--- src/rtl/gray_code_pkg.sv ---
// gray_code_pkg: mode constants and width-agnostic binary/Gray helper functions.
package gray_code_pkg;
  localparam logic GRAY_MODE_B2G = 1'b0;
  localparam logic GRAY_MODE_G2B = 1'b1;
  localparam int MAX_WIDTH = 32;
  // Callers zero-extend narrower words into 32 bits; the unused upper bits stay zero through all three functions.
  function automatic logic [MAX_WIDTH-1:0] bin2gray(input logic [MAX_WIDTH-1:0] b);
    return b ^ (b >> 1);
  endfunction
  function automatic logic [MAX_WIDTH-1:0] gray2bin(input logic [MAX_WIDTH-1:0] g);
    logic [MAX_WIDTH-1:0] b;
    b[MAX_WIDTH-1] = g[MAX_WIDTH-1];
    for (int i = MAX_WIDTH - 2; i >= 0; i--) b[i] = b[i+1] ^ g[i];
    return b;
  endfunction
  function automatic logic [5:0] popcount(input logic [MAX_WIDTH-1:0] v);
    logic [5:0] n;
    n = '0;
    for (int i = 0; i < MAX_WIDTH; i++) n = n + 6'(v[i]);
    return n;
  endfunction
endpackage

--- src/rtl/gray_code_core.sv ---
// gray_code_core: combinational binary<->Gray conversion selected by mode.
module gray_code_core
  import gray_code_pkg::*;
#(
  parameter int WIDTH = 4
) (
  input  logic             mode,
  input  logic [WIDTH-1:0] din,
  output logic [WIDTH-1:0] dout
);
  logic [MAX_WIDTH-1:0] wide;
  assign wide = MAX_WIDTH'(din);
  assign dout = WIDTH'(mode == GRAY_MODE_G2B ? gray2bin(wide) : bin2gray(wide));
endmodule

--- src/rtl/gray_code.sv ---
// gray_code: registered binary<->Gray converter with valid qualifier.
// GRAY_ADJ_CHECK_EN adds adj_err, flagging Gray words that are not exactly one bit from the previous one.
module gray_code
  import gray_code_pkg::*;
#(
  parameter int WIDTH = 4
) (
  input  logic             clk,
  input  logic             rst,
  input  logic             in_valid,
  input  logic             mode,
  input  logic [WIDTH-1:0] din,
  output logic             out_valid,
`ifdef GRAY_ADJ_CHECK_EN
  output logic             adj_err,
`endif
  output logic [WIDTH-1:0] dout
);
  logic [WIDTH-1:0] conv;
  gray_code_core #(.WIDTH(WIDTH)) u_core (.mode(mode), .din(din), .dout(conv));
  always_ff @(posedge clk or posedge rst) begin
    if (rst) begin
      out_valid <= 1'b0;
      dout      <= '0;
    end else begin
      out_valid <= in_valid;
      if (in_valid) dout <= conv;
    end
  end
`ifdef GRAY_ADJ_CHECK_EN
  logic [WIDTH-1:0] hist;
  logic             hist_vld;
  logic [WIDTH-1:0] gray_new;
  assign gray_new = mode == GRAY_MODE_G2B ? din : conv;
  always_ff @(posedge clk or posedge rst) begin
    if (rst) begin
      hist     <= '0;
      hist_vld <= 1'b0;
      adj_err  <= 1'b0;
    end else begin
      adj_err <= in_valid && hist_vld && popcount(MAX_WIDTH'(hist ^ gray_new)) != 6'd1;
      if (in_valid) begin
        hist     <= gray_new;
        hist_vld <= 1'b1;
      end
    end
  end
`endif
endmodule

--- config.mk ---
export PLATFORM = asap7
export DESIGN_NAME = gray_code
export DESIGN_NICKNAME = d
export VERILOG_FILES = /design/src/rtl/gray_code_pkg.sv /design/src/rtl/gray_code_core.sv /design/src/rtl/gray_code.sv
export SDC_FILE = /design/constraint.sdc
export NUM_CORES = 1
export LEC_CHECK = 0
export BUFFER_PORTS_ARGS = -buffer_cell BUFx2_ASAP7_75t_R
export CAP_MARGIN = 20
export CORE_AREA = 1 1 5.1 5.3
export CORNER = TC
export CTS_CLUSTER_SIZE = 25
export DETAILED_ROUTE_END_ITERATION = 8
export DIE_AREA = 0 0 6.1 6.3
export PLACE_DENSITY = 0.57
export SYNTH_ARGS = -nofsm -noshare
export SYNTH_HDL_FRONTEND = slang
export SYNTH_SLANG_ARGS = --single-unit
--- constraint.sdc ---
# times in ps, capacitances in fF
create_clock -name clk -period 145 [get_ports clk]
set_clock_uncertainty 10 [all_clocks]
set_input_delay 21.75 -clock clk [delete_from_list [all_inputs] [get_ports clk]]
set_output_delay 21.75 -clock clk [all_outputs]
set_load 0.5 [all_outputs]
==> run_results.csv, run 1 <==
group,metric,value,unit
placed_design,place_hpwl,59.1,um
yosys,synth_ff_type,"DFFASRHQNx1",
global_route,grt_pass1_vias,343,
floorplan,dieArea,38.4,um2
hold_path,hold_class,"in -> reg",
worst_setup_path,cp-end-kind,"output pin",
cts,cts_tree,"built",
yosys,synth_cells,30,
sta,worstMarginPinSlew,40.4,ps
cells_and_area,syn_to_final_growth,86.1,%
yosys,ys_seq_elements,5,
detailed_routing,drtAntennaViolNets,0,
floorplan,core.rowCount,15,
detailed_routing,vias_per_cell,3.74,
worst_setup_path,path_max_fanout,2,
yosys,synth_cell_type_count,12,
worst_setup_path,reg2reg_depth,4,
yosys,synth_area,4.08,um2
placed_design,io_buffers,12,
cts,htreeDepth,1,
placed_design,gp_congestion,0.477,
cts,path_clk_slew,12,ps
sta,slew_viol_final,0,
worst_setup_path,cp.required,113,ps
sta,layout_min_cycle_time,157,ps
sta,whs,2.90,ps
cts,clkLatencyLatePin,36,ps
global_route,track_usage,2.81,%
yosys,yosys-top-cells-area,"DFFASRHQNx1, INVx1, NAND2x1",
detailed_routing,wl_per_cell,0.774,um
worst_setup_path,worstSetupPathType,"reg -> out",
sta,fmax,6.38,GHz
yosys,yosysWarningCount,1,
cts,clock_path_buffers,2,
sta,hold_violations,0,
detailed_routing,drtPass1Iterations,2,
global_route,grt_max_degree,7,
detailed_routing,wl,72,um
floorplan,die_h,6.30,um
global_route,grt_pass1_wl,128,um
placed_design,dpl_cell_area,6.44,um2
yosys,syn-mean-instance-area,0.136,um2
floorplan,start_util,24.9,%
yosys,yosysTopAreaCellShare,46.4,%
cells_and_area,final_layout_size_suffix_gt1_share,57.1,%
yosys,async_flop_share,100,%
run,drv_cap,0,
pwr,cellLeakagePower,5.18,nW
yosys,synth_most_common_cell,"INVx1",
floorplan,die_w,6.10,um
global_route,grt_overflow,0,
pwr,powerDensity,17800,nW/um2
yosys,ys_top_cells_by_count,"INVx1, DFFASRHQNx1, NAND2x1",
detailed_routing,drc,0,
floorplan,ios,13,
worst_setup_path,worst_ep_arrival_time,125,ps
pwr,ir_worst_vdd,3.90,mV
sta,finalWorstSetupSlack,-11.9,ps
cells_and_area,fin_nets,72,
detailed_routing,vias,348,
cells_and_area,diodes,0,
hold_path,holdPathStages,2,
sta,setup_viol,7,
sta,rsz0062_at_grt,"yes",
yosys,yosysTopAreaCell,"DFFASRHQNx1",
cells_and_area,fin_area,7.60,um2
status,violations,"setup timing",
detailed_routing,drt-initial-drc-count,1,
status,status,"finished with violations",
cts,clock-sinks,5,
sta,fin_crit_sh,108,%
cts,cts_root_buf,"BUFx2",
cts,numCtsBuffers,3,
floorplan,core-area,16.4,um2
sta,slew-limit-headroom,87.4,%
yosys,ys_seq_area_share,46.4,%
worst_setup_path,r2r_slack,-5,ps
pwr,total_power,0.135,mW
worst_setup_path,start_kind,"flop",
critical path, stage by stage (launching register included):
cell	delay (ps)
DFFASRHQNx1	60
INVx1	13
BUFx3	17
what timing repair did:
action,CTS,global route
hold endpoints to repair,5,0
hold buffers,2,0
setup buffers,4,2
resized for setup,5,2
setup endpoints to repair,5,6
through the flow:
step / setup slack [ps] / setup TNS (ps) / cells / util [%]
final: -11.9 / -59.7 / 93 / 46.3
after floorplan: 10.7 / 0 / 34 / -
after global placement: -10.3 / -18.8 / 81 / 39.3
after detailed placement: -10.3 / -18.8 / 81 / 39.3
after global routing: -17.9 / -91.6 / 93 / 46.3
after CTS: -12.5 / -53.2 / 91 / 44.5
power breakdown:
part / switching, mW / internal [mW] / total [mW] / leakage [nW]
Combinational: 0.0173 / 0.0316 / 0.0489 / 3.99
Sequential: 0.00217 / 0.0402 / 0.0424 / 0.916
Clock: 0.0167 / 0.0276 / 0.0443 / 0.273
kinds of logic (layout without fill, tap and decap cells):
| group | count (synthesis) | after routing | share of synthesized area, % |
|---|---|---|---|
| and+or+nand+nor | 8 | 8 | 17.5 |
| buffers and inverters | 8 | 37 | 8.57 |
| DFF | 5 | 5 | 46.4 |
| AOI/OAI and AO/OA | 4 | 4 | 10.0 |
| xor gates and xnor gates | 4 | 4 | 16.4 |
| other | 1 | 5 | 1.07 |
cell type report:
cell class / count / area, um2
flip-flops and latches: 5 / 1.90
well taps: 30 / 0.875
tie cells: 5 / 0.219
inverters: 8 / 0.350
clock buffers: 4 / 0.292
repair buffers: 25 / 2.11
multi-input cells: 16 / 1.85
fillers: 98 / 8.81
registers in the layout, summed over array words and instances, names as in the netlist:
| register | cells |
|---|---|
| dout | 4 |
| out_valid | 1 |
metal layers:
metal | part of all wire, % | wire length [um] | global-route usage [%] | vias to the layer above
M1 | - | - | - | 145
M2 | 35 | 25 | 4.44 | 180
M3 | 42 | 30 | 4.64 | 18
M4 | 15 | 11 | 2.18 | 5
M5 | 6.9 | 5 | 2.94 | 0
M6 | 0 | 0 | 0 | 0
M7 | 0 | 0 | 0 | -
cell usage in the layout (no fill, tap or decap), drive strengths merged:
| cell type | Yosys | final |
|---|---|---|
| OA211 | 1 | 1 |
| DFFASRHQN | 5 | 5 |
| TIEHI | 1 | 5 |
| INV | 8 | 8 |
| OA21 | 2 | 2 |
| NOR2 | 2 | 2 |
| OR4 | 1 | 1 |
| BUF | 0 | 29 |
| AO21 | 1 | 1 |
| AND2 | 1 | 1 |
| XNOR2 | 4 | 4 |
| NAND2 | 4 | 4 |
path summary, 6_finish.rpt:
| kind | endpoint | startpoint |
|---|---|---|
| worst max-delay path | dout[1] | dout[1]$_DFFE_PP0P_ |
| worst min-delay path | out_valid$_DFF_PP0_ | in_valid |
| worst max register to register | dout[2]$_DFFE_PP0P_ | dout[2]$_DFFE_PP0P_ |
| worst min register to register | dout[3]$_DFFE_PP0P_ | dout[3]$_DFFE_PP0P_ |
| max in group asynchronous | out_valid$_DFF_PP0_ | rst |
| min in group asynchronous | dout[2]$_DFFE_PP0P_ | rst |
Note: power is estimated with default switching activity, not from simulation.
==> inputs of run 2 (changes only) <==
Settings changed: ABC_AREA from default to 1, PLACE_DENSITY 0.57 to 0.61.
==> run_results.csv, run 2 <==
group,metric,value,unit
cells_and_area,syn_to_final_growth,69.1,%
yosys,yosysTopAreaCellShare,40.2,%
cells_and_area,largest_register_ffs,4,
cts,cts_tree,"built",
cts,clkLatencyLatePin,35,ps
sta,layout_min_cycle_time,157,ps
worst_setup_path,cp.required,113,ps
yosys,synth_area,4.71,um2
yosys,yosys-top-cells-area,"DFFASRHQNx1, AOI21x1, INVx1",
worst_setup_path,slowest_stage,"DFFASRHQNx1",
placed_design,place_hpwl,68.3,um
detailed_routing,drtPass1Iterations,2,
floorplan,ios,13,
sta,fin_crit_sh,108,%
floorplan,die_h,6.30,um
pwr,powerDensity,16400,nW/um2
status,violations,"setup timing",
floorplan,die_w,6.10,um
placed_design,dpl_cell_area,6.82,um2
worst_setup_path,worstSetupPathType,"reg -> out",
cells_and_area,top_regs,"dout x4, out_valid x1",
yosys,yosysTopAreaCell,"DFFASRHQNx1",
cells_and_area,layout_commonest_cell,"BUFx2",
pwr,ir_worst_vdd,3.24,mV
cts,htreeDepth,1,
cts,path_clk_slew,12,ps
cts,cts_root_buf,"BUFx2",
cells_and_area,diodes,0,
global_route,grt_pass1_wl,148,um
floorplan,core-area,16.4,um2
yosys,synth_ff_type,"DFFASRHQNx1",
yosys,synth_cells,37,
floorplan,core.rowCount,15,
cells_and_area,fin_area,7.96,um2
yosys,yosysWarningCount,1,
detailed_routing,vias_per_cell,3.71,
placed_design,io_buffers,12,
yosys,ys_seq_elements,5,
cts,clock-sinks,5,
yosys,synth_cell_type_count,13,
sta,slew-limit-headroom,86.1,%
yosys,synth_most_common_cell,"INVx1",
worst_setup_path,cp-end-kind,"output pin",
cells_and_area,final_layout_size_suffix_gt1_share,44.8,%
run,drv_cap,0,
cts,clock_path_buffers,2,
worst_setup_path,worst_ep_arrival_time,125,ps
yosys,ys_top_cells_by_count,"INVx1, AOI21x1, DFFASRHQNx1",
detailed_routing,drtAntennaViolNets,0,
yosys,ys_seq_area_share,40.2,%
placed_design,gp_congestion,0.458,
cells_and_area,largest-register,"dout",
yosys,syn-mean-instance-area,0.127,um2
cts,numCtsBuffers,3,
sta,finalWorstSetupSlack,-11.8,ps
floorplan,dieArea,38.4,um2
worst_setup_path,cpPeakStageDelay,60,ps
worst_setup_path,cp_cell_sequence,"INVx1 > BUFx3",
placed_design,preCtsSetupSlack,-21.2,ps
detailed_routing,wl,81,um
global_route,grt_busiest_layer,"M3",
hold_path,hold_class,"in -> reg",
global_route,grt_max_degree,10,
cells_and_area,utilization,48.5,%
cells_and_area,fin_nets,76,
global_route,m2_usage,5.46,%
cells_and_area,final_cell_mix,"BUFx2, BUFx3, INVx1",
global_route,use_m4,0.917,%
yosys,async_flop_share,100,%
pwr,cellLeakagePower,5.12,nW
detailed_routing,drc,0,
global_route,track_usage,3.16,%
global_route,grt_overflow,0,
worst_setup_path,path_max_fanout,2,
sta,slew_viol_final,0,
cells_and_area,fillerInstances,100,
global_route,grt_pass1_vias,396,
global_route,grt.m3_usage,5.94,%
detailed_routing,vias,360,
worst_setup_path,path_buf_inv,2,
sta,hold_violations,0,
sta,rsz0062_at_grt,"yes",
sta,fmax,6.38,GHz
detailed_routing,drt-initial-drc-count,2,
worst_setup_path,start_kind,"flop",
sta,worstMarginPinSlew,44.4,ps
floorplan,start_util,28.7,%
detailed_routing,wl_per_cell,0.835,um
sta,setup_viol,6,
status,status,"finished with violations",
worst_setup_path,critPathTopFamily,"flip-flops",
run 2: cell types whose count changed after synthesis, sizes merged, moves of 2 or more:
| cell | before | now |
|---|---|---|
| AOI21 | 0 | 5 |
| INV | 8 | 10 |
| OAI21 | 0 | 2 |
| XNOR2 | 4 | 2 |
| OA21 | 2 | 0 |
| NOR2 | 2 | 4 |
run 2: power breakdown:
part | switching (mW) | internal (mW) | total [mW] | leakage (nW)
Combinational | 0.0204 | 0.0258 | 0.0462 | 3.95
Sequential | 0.00171 | 0.0385 | 0.0402 | 0.894
Clock | 0.0166 | 0.0276 | 0.0442 | 0.273
run 2: tightest hold or removal path, delay by kind of cell:
| kind | cells | cell delay (ps) |
|---|---|---|
| AO/OA/AOI/OAI | 2 | 21 |
| buffers and inverters | 1 | 17 |
run 2: per-layer routing:
metal | share of wire (%) | vias to the layer above | routed length, um
M6 | 0 | 0 | 0
M4 | 7.4 | 9 | 6
M2 | 32 | 172 | 26
M3 | 48 | 18 | 39
M1 | - | 161 | -
M5 | 9.9 | 0 | 8
M7 | 0 | - | 0
run 2: cell type report:
cell class	instances	area (um2)	share of cell area (%)
tie	5	0.219	2.75
multi-input combinational	20	2.32	29.1
sequential	5	1.90	23.8
inverter	10	0.437	5.49
tap	30	0.875	11.0
timing repair buffer	23	1.92	24.2
clock buffer	4	0.292	3.66
run 2: repair_timing:
action | 4_1_cts | 5_1_grt
hold buffers | 2 | 1
endpoints found under the hold margin | 6 | 1
setup buffers | 4 | 1
resized for setup | 5 | 2
setup endpoints to repair | 5 | 6
run 2: worst paths after layout:
path / from / to / cells past startpoint / slack [ps]
setup / recovery: dout[3]$_DFFE_PP0P_ / dout[3] / 2 / -12
hold / removal: din[0] / dout[0]$_DFFE_PP0P_ / 3 / 1
setup reg to reg: dout[2]$_DFFE_PP0P_ / dout[2]$_DFFE_PP0P_ / 4 / -4
hold reg to reg: dout[0]$_DFFE_PP0P_ / dout[0]$_DFFE_PP0P_ / 4 / 75
max in group asynchronous: rst / out_valid$_DFF_PP0_ / 4 / 96
min in group asynchronous: rst / dout[0]$_DFFE_PP0P_ / 4 / 16
run 2: through the flow:
stage | power, mW | setup TNS [ps] | hold WS [ps] | std cells
after global routing | 0.136 | -81.7 | 2.00 | 97
after CTS | 0.128 | -51.3 | 0.319 | 95
after detailed placement | 0.0753 | -37.4 | 21.0 | 85
after global placement | 0.0750 | -32.1 | 20.1 | 85
after floorplan | 0.0618 | 0 | 1.26 | 41
final | 0.131 | -53.1 | 1.13 | 97
run 2: logic make-up (layout without fill, tap and decap cells):
family / Yosys count / in the layout / synth area share (%)
compound gates: 10 / 10 / 24.1
xor+xnor: 3 / 3 / 10.8
buf+inv: 11 / 37 / 10.8
flops: 5 / 5 / 40.2
other cells: 1 / 5 / 0.929
simple gates: 7 / 7 / 13.0
==> inputs of run 3 (changes only) <==
Settings changed: SETUP_SLACK_MARGIN from default to 15.0.
==> run_results.csv, run 3 (synthesized netlist as in run 2, its figures left out) <==
group,metric,value,unit
floorplan,start_util,28.7,%
floorplan,die_h,6.30,um
run,drv_cap,0,
floorplan,die_w,6.10,um
worst_setup_path,worstSetupPathType,"reg -> out",
cells_and_area,fin_nets,76,
sta,fmax,6.28,GHz
sta,slew-limit-headroom,86.9,%
cts,clock_path_buffers,2,
cells_and_area,regArea,1.90,um2
detailed_routing,wl_per_cell,0.866,um
placed_design,gp_congestion,0.457,
cells_and_area,fin_cells,97,
placed_design,dp_cells,86,
cts,htreeDepth,1,
sta,slew_viol_final,0,
worst_setup_path,cp.required,113,ps
hold_path,holdPathStages,3,
cells_and_area,final_cell_mix,"BUFx2, BUFx3, INVx1",
pwr,internal_power,0.0905,mW
placed_design,preCtsSetupSlack,-19.4,ps
cts,cts_tree,"built",
cts,cts_root_buf,"BUFx2",
hold_path,min_to,"dout[0]$_DFFE_PP0P_",
placed_design,io_buffers,12,
detailed_routing,wl,84,um
pwr,power_switching,0.0377,mW
worst_setup_path,reg2reg_depth,4,
worst_setup_path,r2r_slack,3,ps
cells_and_area,multi_input_comb_area,2.26,um2
cells_and_area,syn_to_final_growth,67.8,%
status,violations,"setup timing",
floorplan,core-area,16.4,um2
detailed_routing,drtPass1Iterations,1,
sta,rsz0062_at_grt,"yes",
cells_and_area,largest-register,"dout",
cells_and_area,fillerInstances,103,
placed_design,dpl_cell_area,6.97,um2
worst_setup_path,worst_ep_arrival_time,128,ps
cells_and_area,layout_commonest_cell,"BUFx2",
floorplan,ios,13,
worst_setup_path,r2r-start,"dout[0]$_DFFE_PP0P_",
pwr,powerDensity,16200,nW/um2
sta,layout_min_cycle_time,159,ps
pwr,combPwrFrac,34.4,%
cells_and_area,largest_register_ffs,4,
floorplan,dieArea,38.4,um2
detailed_routing,drtAntennaViolNets,0,
global_route,grt_pass1_wl,156,um
global_route,grt_max_degree,10,
hold_path,hold_class,"in -> reg",
cts,clkLatencyLatePin,35,ps
worst_setup_path,start_kind,"flop",
detailed_routing,drc,0,
sta,fin_crit_sh,110,%
pwr,p_sw_share,29.4,%
sta,finalWorstSetupSlack,-14.3,ps
detailed_routing,vias_per_cell,4.03,
floorplan,core.rowCount,15,
pwr,ir_worst_vdd,3.17,mV
sta,worstMarginPinSlew,41.8,ps
pwr,clock_power_share,34.2,%
placed_design,place_hpwl,64.3,um
sta,hold_violations,0,
hold_path,hold_start,"din[0]",
cells_and_area,diodes,0,
cells_and_area,final_layout_size_suffix_gt1_share,43.3,%
sta,setup_viol,5,
cts,numCtsBuffers,3,
cts,clock-sinks,5,
global_route,track_usage,3.41,%
worst_setup_path,rr_endpoint,"dout[0]$_DFFE_PP0P_",
status,status,"finished with violations",
pwr,seqPwrFrac,31.4,%
detailed_routing,drt-initial-drc-count,0,
worst_setup_path,path_max_fanout,2,
global_route,grt_pass1_vias,438,
global_route,grt_overflow,0,
detailed_routing,vias,391,
cells_and_area,fin_area,7.90,um2
cts,path_clk_slew,12,ps
cells_and_area,top_regs,"dout x4, out_valid x1",
pwr,cellLeakagePower,5.06,nW
worst_setup_path,cp-end-kind,"output pin",
run 3: cell types whose count changed in the layout (fill, tap and decap cells not counted):
cell and delta:
NOR2x1 +1, NOR2x2 -1
run 3: layout make-up:
cell class / count / area share (%)
multi-input combinational: 20 / 28.6
timing repair buffer: 23 / 24.4
sequential: 5 / 24.0
tap: 30 / 11.1
inverter: 10 / 5.54
clock buffer: 4 / 3.69
tie: 5 / 2.77
run 3: power groups by stage:
| stage | logic (mW) | registers (mW) | clock network (mW) |
|---|---|---|---|
| after floorplan | 0.0209 | 0.0409 | 0 |
| after global placement | 0.0349 | 0.0411 | 0 |
| after detailed placement | 0.0352 | 0.0411 | 0 |
| after CTS | 0.0444 | 0.0402 | 0.0442 |
| after global routing | 0.0469 | 0.0405 | 0.0477 |
| final | 0.0441 | 0.0402 | 0.0438 |
run 3: layer usage:
metal / track usage [%] / share of wire, % / wire length, um
M3: 6.75 / 51 / 43
M7: 0 / 0 / 0
M5: 3.81 / 11 / 9
M4: 1.03 / 8.3 / 7
M2: 5.17 / 29 / 24
M6: 0 / 0 / 0
run 3: stage by stage:
step                      utilization [%]  hold slack, ps  setup TNS, ps  power, mW
final                                48.2            1.10          -50.0      0.128
after global routing                 48.2           0.710          -87.6      0.135
after CTS                            48.2           0.834          -50.1      0.129
after detailed placement             42.5            20.3          -34.4     0.0764
after global placement               42.5            20.1          -33.4     0.0760
after floorplan                         -            1.26              0     0.0619
run 3: what timing repair did:
action                     CTS  global route
setup buffers                4             1
hold buffers                 3             0
hold endpoints to repair     6             0
gates cloned                 0             0
gates resized for setup      5             0
pin swaps                    0             0
setup endpoints to repair    5             9
run 3: critical path, stage by stage (launching register included):
cell	delay, ps
DFFASRHQNx1	61
INVx1	14
BUFx3	17
run 3: worst max path at each step:
| stage | start | endpoint |
|---|---|---|
| 3_5_place_dp | din[3] | dout[0]$_DFFE_PP0P_ |
| 6_report | dout[3]$_DFFE_PP0P_ | dout[3] |
| 3_3_place_gp | din[2] | dout[0]$_DFFE_PP0P_ |
| 2_1_floorplan | din[2] | dout[0]$_DFFE_PP0P_ |
| 4_1_cts | dout[3]$_DFFE_PP0P_ | dout[3] |
| 5_1_grt | dout[3]$_DFFE_PP0P_ | dout[3] |
